[src/rtl/alu_frame_pkg.sv]
// rtl/alu_frame_pkg.sv - shared constants and types for the ALU command-frame path
// Contents: opcode values, header byte offsets, operand-frame length,
// error-code and parser-state enums, opcode classification helpers.
package alu_frame_pkg;

  localparam logic [7:0] OP_ECHO = 8'hEC;
  localparam logic [7:0] OP_ADD  = 8'hA8;
  localparam logic [7:0] OP_MUL  = 8'hB7;
  localparam logic [7:0] OP_DIV  = 8'hD4;

  localparam logic [1:0] HDR_OPCODE = 2'd0;
  localparam logic [1:0] HDR_RSVD   = 2'd1;
  localparam logic [1:0] HDR_LEN_LO = 2'd2;
  localparam logic [1:0] HDR_LEN_HI = 2'd3;

  localparam logic [15:0] HDR_LEN     = 16'd4;
  localparam logic [15:0] OPERAND_LEN = 16'd12;

  typedef enum logic [1:0] {
    ERR_NONE   = 2'd0,
    ERR_OPCODE = 2'd1,
    ERR_LENGTH = 2'd2
  } err_code_e;

  typedef enum logic [1:0] {
    ST_HDR     = 2'd0,
    ST_PAYLOAD = 2'd1,
    ST_DROP    = 2'd2
  } state_e;

  function automatic logic is_known_opcode(input logic [7:0] op);
    return (op == OP_ECHO) || (op == OP_ADD) || (op == OP_MUL) || (op == OP_DIV);
  endfunction

  // Arithmetic opcodes carry exactly two 32-bit operands.
  function automatic logic is_operand_opcode(input logic [7:0] op);
    return (op == OP_ADD) || (op == OP_MUL) || (op == OP_DIV);
  endfunction

endpackage

[src/rtl/byte_word_packer.sv]
// rtl/byte_word_packer.sv - packs payload bytes into tagged 32-bit little-endian words
// Ports:
//   clk_i, reset_i             clock, synchronous active-high reset
//   byte_valid_i, byte_data_i  payload byte accepted this cycle
//   byte_last_i                this byte is the final payload byte of the frame
//   frame_start_i              a new frame's payload begins (arms first_o)
//   opcode_i                   opcode of the current frame
//   ready_i                    downstream pops the held word
//   valid_o, word_o, bytes_o, opcode_o, first_o, last_o   output word register
module byte_word_packer (
  input  logic        clk_i,
  input  logic        reset_i,
  input  logic        byte_valid_i,
  input  logic [7:0]  byte_data_i,
  input  logic        byte_last_i,
  input  logic        frame_start_i,
  input  logic [7:0]  opcode_i,
  input  logic        ready_i,
  output logic        valid_o,
  output logic [31:0] word_o,
  output logic [2:0]  bytes_o,
  output logic [7:0]  opcode_o,
  output logic        first_o,
  output logic        last_o
);

  logic [23:0] acc_q;    // up to three pending bytes, byte 0 in [7:0]
  logic [1:0]  cnt_q;    // number of pending bytes
  logic        first_q;  // next emitted word is the first of its frame
  logic        complete;
  logic [31:0] word_next;

  // Caller only presents a byte when the output register can take a word,
  // so completion never has to wait.
  assign complete = byte_valid_i && ((cnt_q == 2'd3) || byte_last_i);

  // New byte lands above the pending ones; unused upper bytes are zero.
  always_comb begin
    word_next = 32'd0;
    case (cnt_q)
      2'd0:    word_next = {24'd0, byte_data_i};
      2'd1:    word_next = {16'd0, byte_data_i, acc_q[7:0]};
      2'd2:    word_next = {8'd0, byte_data_i, acc_q[15:0]};
      default: word_next = {byte_data_i, acc_q};
    endcase
  end

  always_ff @(posedge clk_i) begin
    if (reset_i) begin
      acc_q    <= 24'd0;
      cnt_q    <= 2'd0;
      first_q  <= 1'b0;
      valid_o  <= 1'b0;
      word_o   <= 32'd0;
      bytes_o  <= 3'd0;
      opcode_o <= 8'd0;
      first_o  <= 1'b0;
      last_o   <= 1'b0;
    end else begin
      if (frame_start_i) begin
        first_q <= 1'b1;
      end
      if (complete) begin
        acc_q    <= 24'd0;
        cnt_q    <= 2'd0;
        first_q  <= 1'b0;
        valid_o  <= 1'b1;
        word_o   <= word_next;
        bytes_o  <= {1'b0, cnt_q} + 3'd1;
        opcode_o <= opcode_i;
        first_o  <= first_q;
        last_o   <= byte_last_i;
      end else begin
        if (byte_valid_i) begin
          case (cnt_q)
            2'd0:    acc_q[7:0]   <= byte_data_i;
            2'd1:    acc_q[15:8]  <= byte_data_i;
            default: acc_q[23:16] <= byte_data_i;
          endcase
          cnt_q <= cnt_q + 2'd1;
        end
        if (ready_i) begin
          valid_o <= 1'b0;
        end
      end
    end
  end

endmodule

[src/rtl/alu_frame_rx.sv]
// rtl/alu_frame_rx.sv - command-frame parser from UART byte stream to ALU word stream
// Ports:
//   clk_i, reset_i                  clock, synchronous active-high reset
//   valid_i, data_i, ready_o        input byte handshake
//   valid_o, word_o, bytes_o,
//   opcode_o, first_o, last_o,
//   ready_i                         output word handshake
//   err_o, err_code_o               one-cycle rejection pulse and its reason
module alu_frame_rx
  import alu_frame_pkg::*;
#(
  parameter logic [15:0] MaxLen = 16'd1024
) (
  input  logic        clk_i,
  input  logic        reset_i,
  input  logic        valid_i,
  input  logic [7:0]  data_i,
  output logic        ready_o,
  output logic        valid_o,
  output logic [31:0] word_o,
  output logic [2:0]  bytes_o,
  output logic [7:0]  opcode_o,
  output logic        first_o,
  output logic        last_o,
  input  logic        ready_i,
  output logic        err_o,
  output logic [1:0]  err_code_o
);

  state_e      state_q;
  logic [1:0]  hdr_idx_q;
  logic [7:0]  opcode_q;
  logic [7:0]  len_lo_q;
  logic [15:0] rem_q;
  logic        err_q;
  err_code_e   err_code_q;

  logic        xfer;
  logic [15:0] len_w;
  logic [15:0] rem_w;
  state_e      dec_next;
  logic        dec_err;
  err_code_e   dec_code;
  logic        hdr_done;
  logic        pay_byte;

  // Only PAYLOAD can stall: a byte may complete a word, which needs a free
  // (or simultaneously popped) output register.
  assign ready_o  = (state_q != ST_PAYLOAD) || !(valid_o && !ready_i);
  assign xfer     = valid_i && ready_o;
  assign len_w    = {data_i, len_lo_q};
  assign rem_w    = len_w - HDR_LEN;
  assign hdr_done = xfer && (state_q == ST_HDR) && (hdr_idx_q == HDR_LEN_HI);
  assign pay_byte = xfer && (state_q == ST_PAYLOAD);

  // Header decision, evaluated while length byte 3 is on data_i.
  // Short length is tested first so no payload is ever consumed for it.
  always_comb begin
    dec_next = ST_HDR;
    dec_err  = 1'b0;
    dec_code = ERR_NONE;
    if (len_w < HDR_LEN) begin
      dec_err  = 1'b1;
      dec_code = ERR_LENGTH;
    end else if (!is_known_opcode(opcode_q)) begin
      dec_err  = 1'b1;
      dec_code = ERR_OPCODE;
      if (rem_w != 16'd0) dec_next = ST_DROP;
    end else if ((len_w > MaxLen) ||
                 (is_operand_opcode(opcode_q) && (len_w != OPERAND_LEN))) begin
      dec_err  = 1'b1;
      dec_code = ERR_LENGTH;
      if (rem_w != 16'd0) dec_next = ST_DROP;
    end else if (rem_w != 16'd0) begin
      dec_next = ST_PAYLOAD;
    end
  end

  always_ff @(posedge clk_i) begin
    if (reset_i) begin
      state_q    <= ST_HDR;
      hdr_idx_q  <= HDR_OPCODE;
      opcode_q   <= 8'd0;
      len_lo_q   <= 8'd0;
      rem_q      <= 16'd0;
      err_q      <= 1'b0;
      err_code_q <= ERR_NONE;
    end else begin
      err_q <= 1'b0;
      case (state_q)
        ST_HDR: begin
          if (xfer) begin
            hdr_idx_q <= hdr_idx_q + 2'd1;
            case (hdr_idx_q)
              HDR_OPCODE: opcode_q <= data_i;
              HDR_LEN_LO: len_lo_q <= data_i;
              HDR_LEN_HI: begin
                state_q <= dec_next;
                if (dec_next != ST_HDR) rem_q <= rem_w;
                err_q <= dec_err;
                if (dec_err) err_code_q <= dec_code;
              end
              default: ;
            endcase
          end
        end
        ST_PAYLOAD, ST_DROP: begin
          if (xfer) begin
            rem_q <= rem_q - 16'd1;
            if (rem_q == 16'd1) state_q <= ST_HDR;
          end
        end
        default: state_q <= ST_HDR;
      endcase
    end
  end

  assign err_o      = err_q;
  assign err_code_o = err_code_q;

  byte_word_packer u_packer (
    .clk_i         (clk_i),
    .reset_i       (reset_i),
    .byte_valid_i  (pay_byte),
    .byte_data_i   (data_i),
    .byte_last_i   (rem_q == 16'd1),
    .frame_start_i (hdr_done && (dec_next == ST_PAYLOAD)),
    .opcode_i      (opcode_q),
    .ready_i       (ready_i),
    .valid_o       (valid_o),
    .word_o        (word_o),
    .bytes_o       (bytes_o),
    .opcode_o      (opcode_o),
    .first_o       (first_o),
    .last_o        (last_o)
  );

endmodule

[config.mk]
export PLATFORM = asap7
export DESIGN_NAME = alu_frame_rx
export DESIGN_NICKNAME = d
export VERILOG_FILES = /design/src/rtl/alu_frame_pkg.sv /design/src/rtl/byte_word_packer.sv /design/src/rtl/alu_frame_rx.sv
export SDC_FILE = /design/constraint.sdc
export NUM_CORES = 1
export LEC_CHECK = 0
export ABC_AREA = 1
export BUFFER_PORTS_ARGS = -buffer_cell BUFx2_ASAP7_75t_R
export CAP_MARGIN = 30
export CORE_MARGIN = 3
export CORE_UTILIZATION = 55
export CORNER = BC
export DETAILED_ROUTE_END_ITERATION = 8
export GPL_ROUTABILITY_DRIVEN = 0
export PLACE_DENSITY_LB_ADDON = 0.1
export SYNTH_ARGS = -nofsm -noshare
export SYNTH_HDL_FRONTEND = slang
export SYNTH_SLANG_ARGS = --single-unit
[constraint.sdc]
# times in ps, capacitances in fF
create_clock -name clk_i -period 355 [get_ports clk_i]
set_input_delay 35.5 -clock clk_i [delete_from_list [all_inputs] [get_ports clk_i]]
set_output_delay 35.5 -clock clk_i [all_outputs]
set_load 2 [all_outputs]
==> results of run 1 <==
## tightest hold or removal path: stages
cell and delay, ps:
BUFx2 10, NOR2x1 8, OA21x2 17
## worst paths after layout
path	end	slack [ps]	depth (start not counted)
setup reg to reg	u_packer.opcode_o[1]	60	9
hold reg to reg	u_packer.word_o[28]	36	1
setup / recovery	u_packer.opcode_o[1]	60	9
hold / removal	u_packer.valid_o	4	3
## cell families (layout without fill, tap and decap cells)
group	Yosys count	in the layout	synth area share (%)
xor+xnor	8	8	1.349
simple gates	269	269	28.21
compound gates	217	217	25.94
flops	112	112	34.34
buf+inv	175	215	10.16
## stage by stage
| step | cells | total power, mW |
|---|---|---|
| floorplan | 781 | 0.6420 |
| global placement | 899 | 0.6548 |
| detailed placement | 899 | 0.6562 |
| CTS | 915 | 0.9177 |
| global route | 915 | 0.9375 |
| finish | 915 | 0.9160 |
## sequential cells by signal, indices dropped and copies added, names as in the netlist, 2 cells and up
signal and cells:
opcode_q 8, rem_q 16, u_packer.opcode_o 8, len_lo_q 8, u_packer.bytes_o 3, u_packer.acc_q 24
state_q 2, err_code_o 2, u_packer.word_o 32, u_packer.cnt_q 2, hdr_idx_q 2
## cells in the mapped netlist, drive strengths merged (8+ instances only)
library cell,instances
INV,132
DFFHQN,112
NOR2,91
NAND2,84
OA21,67
BUF,43
OAI21,41
AND3,38
AO21,32
AOI21,22
AND2,20
OAI22,17
OA211,16
OR4,12
NAND3,11
OA22,9
XOR2,8
## placed cells by master, fill, tap and decap left out, types with 11 or more instances in the layout
| cell | count |
|---|---|
| OR4x1 | 12 |
| OA21x2 | 67 |
| AND3x1 | 38 |
| BUFx2 | 61 |
| NAND3x1 | 11 |
| OAI21x1 | 41 |
| AO21x1 | 32 |
| AOI21x1 | 22 |
| NOR2x2 | 17 |
| OA211x2 | 16 |
| AND2x2 | 14 |
| NOR2x1 | 74 |
| OAI22x1 | 17 |
| INVx1 | 123 |
| NAND2x1 | 75 |
| DFFHQNx1 | 112 |
## routing by layer
metal	wire, µm	GRT usage (%)	share of wire (%)	vias to the layer above
M2	739	13.45	37	3565
M5	55	1.566	2.7	0
M7	0	0	0	-
M1	-	-	-	2611
M4	170	2.538	8.4	59
M6	0	0	0	0
M3	1052	14.40	52	265
## cell type report
cell class / count / area, µm² / share of cell area (%)
timing repair buffer: 67 / 5.030 / 4.958
inverter: 132 / 6.036 / 5.949
sequential: 112 / 32.66 / 32.19
tap: 94 / 2.741 / 2.702
multi-input combinational: 494 / 52.78 / 52.02
clock inverter: 5 / 0.9477 / 0.9340
clock buffer: 11 / 1.268 / 1.250
## power groups by stage
stage	Combinational [mW]	Sequential (mW)	Clock (mW)
after floorplan	0.133	0.509	0
after global placement	0.146	0.509	0
after detailed placement	0.147	0.509	0
after CTS	0.147	0.490	0.280
after global routing	0.154	0.491	0.293
final	0.148	0.490	0.278
==> run summary, run 1 <==
Status = finished, final reports clean
Synth area leaders = DFFHQNx1 (34%), OA21x2 (7.2%), NAND2x1 (6.9%)
Final worst slack = 60.47 ps
Design area = 101.5 µm²
Synth unique cells = 35
Clock skew = 4.625 ps
Layout filler cell count = 934
Cells after Synth = 781
Syn Area/Cell = 0.1218 µm²
Chip Width = 19.15 µm
H-tree depth = 3
Vias in the first global route = 6275
# clock sinks = 112
Clk buf depth = 2
Drt first pass iters = 3
Combinational power share = 16.1%
RR Startpoint = state_q[0]
Crit-path max FO = 34
Number of nets in the layout = 828
Port buffer count = 61
# setup viols final = 0
Core area = 166.5 µm²
Yosys top cell area share = 34.34%
Lkg Pwr = 65.71 nW
Post-synth top area cell = DFFHQNx1
Power Density = 9028 nW/µm²
Core Util, Final = 60.93%
Clock transition at path regs = 26 ps
Final min period = 294.5 ps
Crit path DAT = 338 ps
Switch share = 30.69%
Starting Density = 57.11%
Post-detail-place hpwl = 1.502 mm
CTS tree = done
Crit-path slowest cell = AND3x1
Clock network fraction of total power = 30.4%
Synth warnings = 1
Worst Setup SP = state_q[0]
Seq/Total Area, Yosys = 34.34%
Pin count of the biggest net entering global routing = 42
DR WL/cell = 2.205 µm
Maximum VDD drop = 3701 µV
Worst path max stage delay = 60 ps
Netlist Area Pre-Place = 95.11 µm²
Crit Path Category = reg2reg
Final Cycle Share = 82.97%
# diodes = 0
Worst min path class = in2reg
Final WL = 2.018 mm
CP Cell Sequence = INVx1 -> NAND2x1 -> INVx1 -> NAND2x1 -> AND3x1 -> NAND2x2 -> INVx3 -> OA21x2 -> OA21x2
Via count = 6500
Max Slew Vio Count = 0
Area Overhead vs Synth = 6.684%
Sequential Power Share = 53.5%
Fraction of registers with async set/reset = 0%
FP Rows = 47
Vias/cell = 7.104
TNS Setup = 0 ps
PostCTS Resize Cnt = 0
Top Ports = 62
Setup slack at placement = 66.09 ps
Hold buffer count at cts = 0
Internal power = 0.6348 mW
Startpoint types = flip-flop
Critical path data required time = 399 ps
CP top delay family = simple AND/OR/NAND/NOR gates
RSZ-0062 raised after global routing = no
Clock root cell = BUFx4
Total GRT Usage = 6.643%
Max Clk Rate = 3.395 GHz
Share of cells above drive strength 1 = 29.11%
Congestion Overflow GR = 0
First-pass GRT wire length = 3.167 mm
Worst path buffer plus inverter count = 3
Worst-Skew Late Latency = 53 ps
Syn_nets = 793
Psw = 0.2811 mW
Post-CTS Setup Bufs = 0
Crit. End Element = flip-flop
Detailed Route Iter0 Violations = 136
Placed instance area = 99.25 µm²
Max_cap viols = 0
Worst hold margin = 3.900 ps
Worst rel slew slack = 63.09%
Final ANT Viol Nets = 0
DRC viols = 0
Die height = 19.15 µm
TritonCTS Buffers = 9
Die ar. = 366.7 µm²
Seq cells post-synth = 112
Synth Flop Type = DFFHQNx1
Final Hold Viols = 0
Hold_sp = ready_i
Worst Tran Pin Value = 118.1 ps
No activity file was read; power rests on OpenSTA's default activity.
==> inputs of run 2 (changes only) <==
clock period = 275 ps   (was 355 ps; I/O delays follow)
==> run 2 against run 1 <==
Against the previous run:
- critical path type unchanged
- worst setup slack got worse by 49 ps
- routed wire length rose by 1.6%
- critical endpoint unchanged
- largest power group unchanged
- fmax rose by 12%
==> run summary, run 2 (synthesis results as in run 1) <==
Detailed Route Iter0 Violations = 121 (was 136)
TNS Setup = 0 ps (unchanged)
Reg2Reg Depth = 10 (was 9)
Maximum VDD drop = 3925 µV (was 3701 µV)
Final ANT Viol Nets = 0 (unchanged)
Vias/cell = 7.070 (was 7.104)
Die height = 19.15 µm (unchanged)
# diodes = 0 (unchanged)
Post-detail-place hpwl = 1.570 mm (was 1.502 mm)
Clock skew = 4.518 ps (was 4.625 ps)
Lkg Pwr = 69.12 nW (was 65.71 nW)
Worst-Skew Late Latency = 52 ps (was 53 ps)
Drt first pass iters = 4 (was 3)
Crit. End Element = flip-flop (unchanged)
Regs by FF count = u_packer.word_o (32), u_packer.acc_q (24), rem_q (16) (unchanged)
Crit-path slowest cell = DFFHQNx1 (was AND3x1)
# setup viols final = 0 (unchanged)
Max Clk Rate = 3.796 GHz (was 3.395 GHz)
Design area = 104.1 µm² (was 101.5 µm²)
Max Slew Vio Count = 0 (unchanged)
Port buffer count = 61 (unchanged)
Vias in the first global route = 6396 (was 6275)
Crit Reg-Reg Endpoint = u_packer.opcode_o[1] (unchanged)
DR WL/cell = 2.175 µm (was 2.205 µm)
CP Cell Sequence = AND4x1 -> NAND2x1 -> INVx1 -> AND2x4 -> NOR2x1 -> INVx2 -> NAND2x2 -> INVx4 -> OA21x2 -> OA21x2 (was INVx1 -> NAND2x1 -> INVx1 -> NAND2x1 -> AND3x1 -> NAND2x2 -> INVx3 -> OA21x2 -> OA21x2)
Commonest non-fill, non-tap cells in the layout = INVx1 (123), DFFHQNx1 (111), NAND2x1 (75) (was INVx1 (123), DFFHQNx1 (112), NAND2x1 (75))
Die ar. = 366.7 µm² (unchanged)
WHS Endpoint = u_packer.valid_o (unchanged)
CTS tree = done (unchanged)
RSZ-0062 raised after global routing = no (unchanged)
Final Cycle Share = 95.79% (was 82.97%)
Layout filler cell count = 923 (was 934)
Total GRT Usage = 6.739% (was 6.643%)
DRT M2 WL = 749 µm (was 739 µm)
Final min period = 263.4 ps (was 294.5 ps)
Most common cell after layout, fill and taps aside = INVx1 (unchanged)
# clock sinks = 112 (unchanged)
Hold path depth = 4 (was 3)
Worst Tran Pin Value = 110.2 ps (was 118.1 ps)
Area Overhead vs Synth = 9.505% (was 6.684%)
Crit Path Category = reg2reg (unchanged)
RR Startpoint = rem_q[5] (was state_q[0])
Final WL = 2.051 mm (was 2.018 mm)
Reg-to-reg slack, setup = 12 ps (was 60 ps)
Routed wl M3 = 1.056 mm (was 1.052 mm)
Clk buf depth = 2 (unchanged)
Max_cap viols = 0 (unchanged)
Critical path data required time = 319 ps (was 399 ps)
DRC viols = 0 (unchanged)
Top Ports = 62 (unchanged)
H-tree depth = 3 (unchanged)
Power Density = 11320 nW/µm² (was 9028 nW/µm²)
Final Hold Viols = 0 (unchanged)
Congestion Overflow GR = 0 (unchanged)
Core Util, Final = 62.54% (was 60.93%)
Crit-path max FO = 33 (was 34)
Hold_sp = ready_i (unchanged)
TritonCTS Buffers = 9 (unchanged)
Share of cells above drive strength 1 = 31.57% (was 29.11%)
CP top delay family = simple AND/OR/NAND/NOR gates (unchanged)
Core area = 166.5 µm² (unchanged)
Worst min path class = in2reg (unchanged)
Worst path buffer plus inverter count = 3 (unchanged)
Starting Density = 57.11% (unchanged)
Startpoint types = flip-flop (unchanged)
Number of nets in the layout = 857 (was 828)
Max layer used = M5 (unchanged)
Pin count of the biggest net entering global routing = 49 (was 42)
First-pass GRT wire length = 3.237 mm (was 3.167 mm)
Clock transition at path regs = 27 ps (was 26 ps)
Largest Register = u_packer.word_o (unchanged)
Max reg flops = 32 (unchanged)
Most Frequent Cell on Critical Path = OA21x2
Placed instance area = 101.4 µm² (was 99.25 µm²)
FP Rows = 47 (unchanged)
Crit path DAT = 308 ps (was 338 ps)
Clock root cell = BUFx4 (unchanged)
WL M4 = 184 µm (was 170 µm)
Worst path max stage delay = 53 ps (was 60 ps)
Via count = 6667 (was 6500)
Chip Width = 19.15 µm (unchanged)
Worst rel slew slack = 65.57% (was 63.09%)
Status = finished, final reports clean (unchanged)
[run 2: routing by layer]
layer,GRT usage [%],vias up
M3,14.33,295
M5,1.479,0
M7,0,-
M2,14.09,3638
M4,2.549,66
M6,0,0
M1,-,2668
[run 2: where the power goes]
group | switching (mW) | internal (mW)
clock network | 0.240 | 0.105
registers | 0.00921 | 0.623
logic | 0.128 | 0.0732
[run 2: layout make-up]
class / instances / area, µm² / share of cell area (%)
flip-flops and latches: 112 / 32.67 / 31.37
multi-input cells: 494 / 52.78 / 50.68
clock inverters: 6 / 1.152 / 1.106
repair buffers: 96 / 7.829 / 7.518
clock buffers: 9 / 0.9185 / 0.8820
inverters: 132 / 6.051 / 5.810
well taps: 94 / 2.741 / 2.632
[run 2: per-stage QoR]
stage                     worst slack (ps)  total power, mW  instances  hold slack (ps)
after floorplan                      34.64           0.8287        781            33.35
after global placement               10.78           0.8536        921            34.72
after detailed placement             4.704           0.8551        921            34.98
after CTS                            4.652            1.178        938            5.126
after global routing                 2.803            1.206        943            4.978
final                                11.56            1.178        943            6.897
[run 2: worst max-delay path by stage]
stage / cells after the start / end / from
floorplan: 12 / rem_q[13] / len_lo_q[2]
global placement: 12 / rem_q[3] / len_lo_q[2]
detailed placement: 11 / rem_q[2] / len_lo_q[2]
CTS: 11 / rem_q[2] / len_lo_q[2]
global route: 10 / u_packer.opcode_o[5] / rem_q[5]
finish: 10 / u_packer.opcode_o[1] / rem_q[5]
[run 2: what timing repair did]
item                                   4_1_cts  5_1_grt
hold buffers                                 2        0
gates resized for setup                      0        2
endpoints found under the hold margin        2        0
setup buffers                                0        5
setup endpoints to repair                    0       32
[run 2: tightest hold or removal path: stages]
cell and delay [ps]:
BUFx2 10, BUFx2 12, NOR2x1 7, OA21x2 17
==> inputs of run 3 (changes only) <==
RECOVER_POWER = 50   (was not set)
SYNTH_HIERARCHICAL = 1   (was not set)
SYNTH_MINIMUM_KEEP_SIZE = 0   (was not set)
clock period = 260 ps   (was 275 ps; I/O delays follow)
==> run 3 against run 2 <==
Against the previous run:
- sequential power rose by 5.4%
- hold slack improved by 1.2 ps
- count of clock-buffer cells in the layout increased by 3
- register-to-register slack improved by 3 ps
- via count fell by 0.13%
- clock power up 9.9%
- area after synthesis grew 4.2%
- total power is 3.3% higher
==> run summary, run 3 <==
Status = finished, final reports clean (unchanged)
M3 usage = 10.82% (was 14.33%)
Chip Width = 19.43 µm (was 19.15 µm)
Clock root cell = BUFx4 (unchanged)
Clock transition at path regs = 23 ps (was 27 ps)
Final min period = 245.5 ps (was 263.4 ps)
Regs by FF count = u_packer/word_o (32), u_packer/acc_q (24), rem_q (16) (was u_packer.word_o (32), u_packer.acc_q (24), rem_q (16))
Clock skew = 4.018 ps (was 4.518 ps)
DRC viols = 0 (unchanged)
Syn Area/Cell = 0.1154 µm² (was 0.1218 µm²)
Most common cell after layout, fill and taps aside = INVx1 (unchanged)
Detailed Route Iter0 Violations = 139 (was 121)
Design Power = 1.217 mW (was 1.178 mW)
Maximum VDD drop = 4090 µV (was 3925 µV)
Die height = 19.43 µm (was 19.15 µm)
Fraction of registers with async set/reset = 0% (unchanged)
Critical path data required time = 298 ps (was 319 ps)
Synth unique cells = 30 (was 35)
Vias in the first global route = 6074 (was 6396)
Routed wl M3 = 842 µm (was 1.056 mm)
Worst min path class = in2reg (unchanged)
Busiest grt layer = M2 (was M3)
Post-synth top area cell = DFFHQNx1 (unchanged)
Largest Register = u_packer/word_o (was u_packer.word_o)
Netlist Area Pre-Place = 99.13 µm² (was 95.11 µm²)
Crit Path Category = reg2reg (unchanged)
H-tree depth = 3 (unchanged)
Max_cap viols = 0 (unchanged)
Clk buf depth = 2 (unchanged)
Top Ports = 62 (unchanged)
# diodes = 0 (unchanged)
# clock sinks = 112 (unchanged)
Worst rel slew slack = 66.44% (was 65.57%)
Startpoint types = flip-flop (unchanged)
Final ANT Viol Nets = 0 (unchanged)
Max Slew Vio Count = 0 (unchanged)
Crit. End Element = flip-flop (unchanged)
Seq cells post-synth = 112 (unchanged)
Port buffer count = 61 (unchanged)
TritonCTS Buffers = 9 (unchanged)
Total GRT Usage = 6.125% (was 6.739%)
# setup viols final = 0 (unchanged)
Psw = 0.3402 mW (was 0.3774 mW)
Crit-path max FO = 15 (was 33)
Final WL = 1.915 mm (was 2.051 mm)
DR WL/cell = 1.894 µm (was 2.175 µm)
Cells after Synth = 859 (was 781)
Final Hold Viols = 0 (unchanged)
RR Startpoint = rem_q[10] (was rem_q[5])
Max reg flops = 32 (unchanged)
Starting Density = 57.12% (was 57.11%)
Commonest non-fill, non-tap cells in the layout = INVx1 (149), NAND2x1 (143), NOR2x1 (116) (was INVx1 (123), DFFHQNx1 (111), NAND2x1 (75))
Synth Flop Type = DFFHQNx1 (unchanged)
Switch share = 27.95% (was 32.02%)
DRT M2 WL = 859 µm (was 749 µm)
First-pass GRT wire length = 3.087 mm (was 3.237 mm)
Worst setup endpoint = u_packer/first_o (was u_packer.opcode_o[1])
Die ar. = 377.3 µm² (was 366.7 µm²)
CTS tree = done (unchanged)
Count leader, synth = INVx1 (unchanged)
Seq/Total Area, Yosys = 32.95% (was 34.34%)
Area Overhead vs Synth = 8.089% (was 9.505%)
Drt first pass iters = 4 (unchanged)
TNS Setup = 0 ps (unchanged)
Vias/cell = 6.586 (was 7.070)
Synth area leaders = DFFHQNx1 (33%), NAND2x1 (13%), NOR2x1 (10%) (was DFFHQNx1 (34%), OA21x2 (7.2%), NAND2x1 (6.9%))
Commonest cells post-synth = INVx1 (149), NAND2x1 (143), NOR2x1 (116) (was INVx1 (124), DFFHQNx1 (112), NAND2x1 (75))
Share of cells above drive strength 1 = 19.56% (was 31.57%)
M2 GRT Util = 15.44% (was 14.09%)
RSZ-0062 raised after global routing = no (unchanged)
Clock network fraction of total power = 31.2% (was 29.3%)
Max Clk Rate = 4.073 GHz (was 3.796 GHz)
Reg2Reg Depth = 9 (was 10)
Internal power = 0.8771 mW (was 0.8010 mW)
Pin count of the biggest net entering global routing = 34 (was 49)
Syn_nets = 871 (was 793)
Core area = 173.6 µm² (was 166.5 µm²)
Congestion Overflow GR = 0 (unchanged)
Via count = 6658 (was 6667)
Synth warnings = 33 (was 1)
Post-detail-place hpwl = 1.489 mm (was 1.570 mm)
Combinational power share = 14.2% (was 17.1%)
Sequential Power Share = 54.7% (was 53.7%)
Worst Tran Pin Value = 107.4 ps (was 110.2 ps)
M4 GRT Util = 1.676% (was 2.549%)
Crit Reg-Reg Endpoint = u_packer/first_o (was u_packer.opcode_o[1])
Worst Setup SP = rem_q[10] (was rem_q[5])
Crit path DAT = 284 ps (was 308 ps)
Power Density = 11360 nW/µm² (was 11320 nW/µm²)
Reg-to-reg slack, setup = 14 ps (was 12 ps)
Number of nets in the layout = 923 (was 857)
WL M4 = 147 µm (was 184 µm)
Final Cycle Share = 94.42% (was 95.79%)
Core Util, Final = 61.74% (was 62.54%)
Yosys top cell area share = 32.95% (was 34.34%)
FP Rows = 48 (was 47)
Lkg Pwr = 69.99 nW (was 69.12 nW)
Worst-Skew Late Latency = 51 ps (was 52 ps)
-- run 3: power by group through the flow --
stage                     Sequential [mW]  Clock (mW)  Combinational (mW)
final                               0.666       0.379               0.172
after global routing                0.666       0.402               0.180
after CTS                           0.666       0.384               0.173
after detailed placement            0.692           0               0.171
after global placement              0.692           0               0.170
after floorplan                     0.692           0               0.149
-- run 3: how the worst min path moves through the flow --
stage | to | cells after the start | slack (ps) | from
finish | u_packer/valid_o | 4 | 8 | ready_i
global route | u_packer/valid_o | 4 | 6 | ready_i
CTS | u_packer/valid_o | 4 | 6 | ready_i
detailed placement | u_packer/bytes_o[0] | 1 | 36 | u_packer/bytes_o[0]
global placement | u_packer/bytes_o[0] | 1 | 35 | u_packer/bytes_o[0]
floorplan | u_packer/bytes_o[0] | 1 | 34 | u_packer/bytes_o[0]
-- run 3: routing by layer --
layer	vias up	part of all wire, %
M1	2762	-
M2	3567	45
M3	280	44
M7	-	0
M5	0	3.4
M4	49	7.7
M6	0	0
-- run 3: cells by family after synthesis --
group           after synthesis  synth area share [%]
xor+xnor                      8                 1.294
simple gates                328                 31.42
buf+inv                     204                 11.05
flops                       112                 32.95
compound gates              207                 23.30
-- run 3: layout make-up --
cell class | count | area [µm²]
Inverter | 153 | 6.765
Clock inverter | 3 | 0.2770
Tap cell | 96 | 2.799
Sequential cell | 112 | 32.66
Clock buffer | 12 | 1.545
Multi-Input combinational cell | 543 | 55.58
Fill cell | 1006 | 66.41
Timing Repair Buffer | 92 | 7.523
-- run 3: timing repair --
| action | in CTS | in global routing |
|---|---|---|
| gates resized for setup | 0 | 1 |
| setup buffers | 0 | 0 |
| hold endpoints to repair | 2 | 0 |
| hold buffers | 2 | 0 |
| endpoints found under the setup margin | 0 | 2 |
-- run 3: worst max-delay path: stages, from the launching register on --
cell and delay, ps:
DFFHQNx1 49, AND4x1 28, AND5x1 31, NAND2x1 10, INVx1 16, NAND2x1 19
OAI21x1 25, BUFx6f 29, NAND2x1 10, AOI21x1 9
-- run 3: stage by stage --
stage	hold slack, ps	setup WS, ps	cells	cell area (µm²)
after global placement	35.18	15.36	994	105.1
after floorplan	34.02	14.74	859	99.13
after CTS	6.311	12.90	1011	107.1
final	8.143	14.50	1011	107.1
after global routing	6.364	5.141	1011	107.1
after detailed placement	35.51	12.60	994	105.1
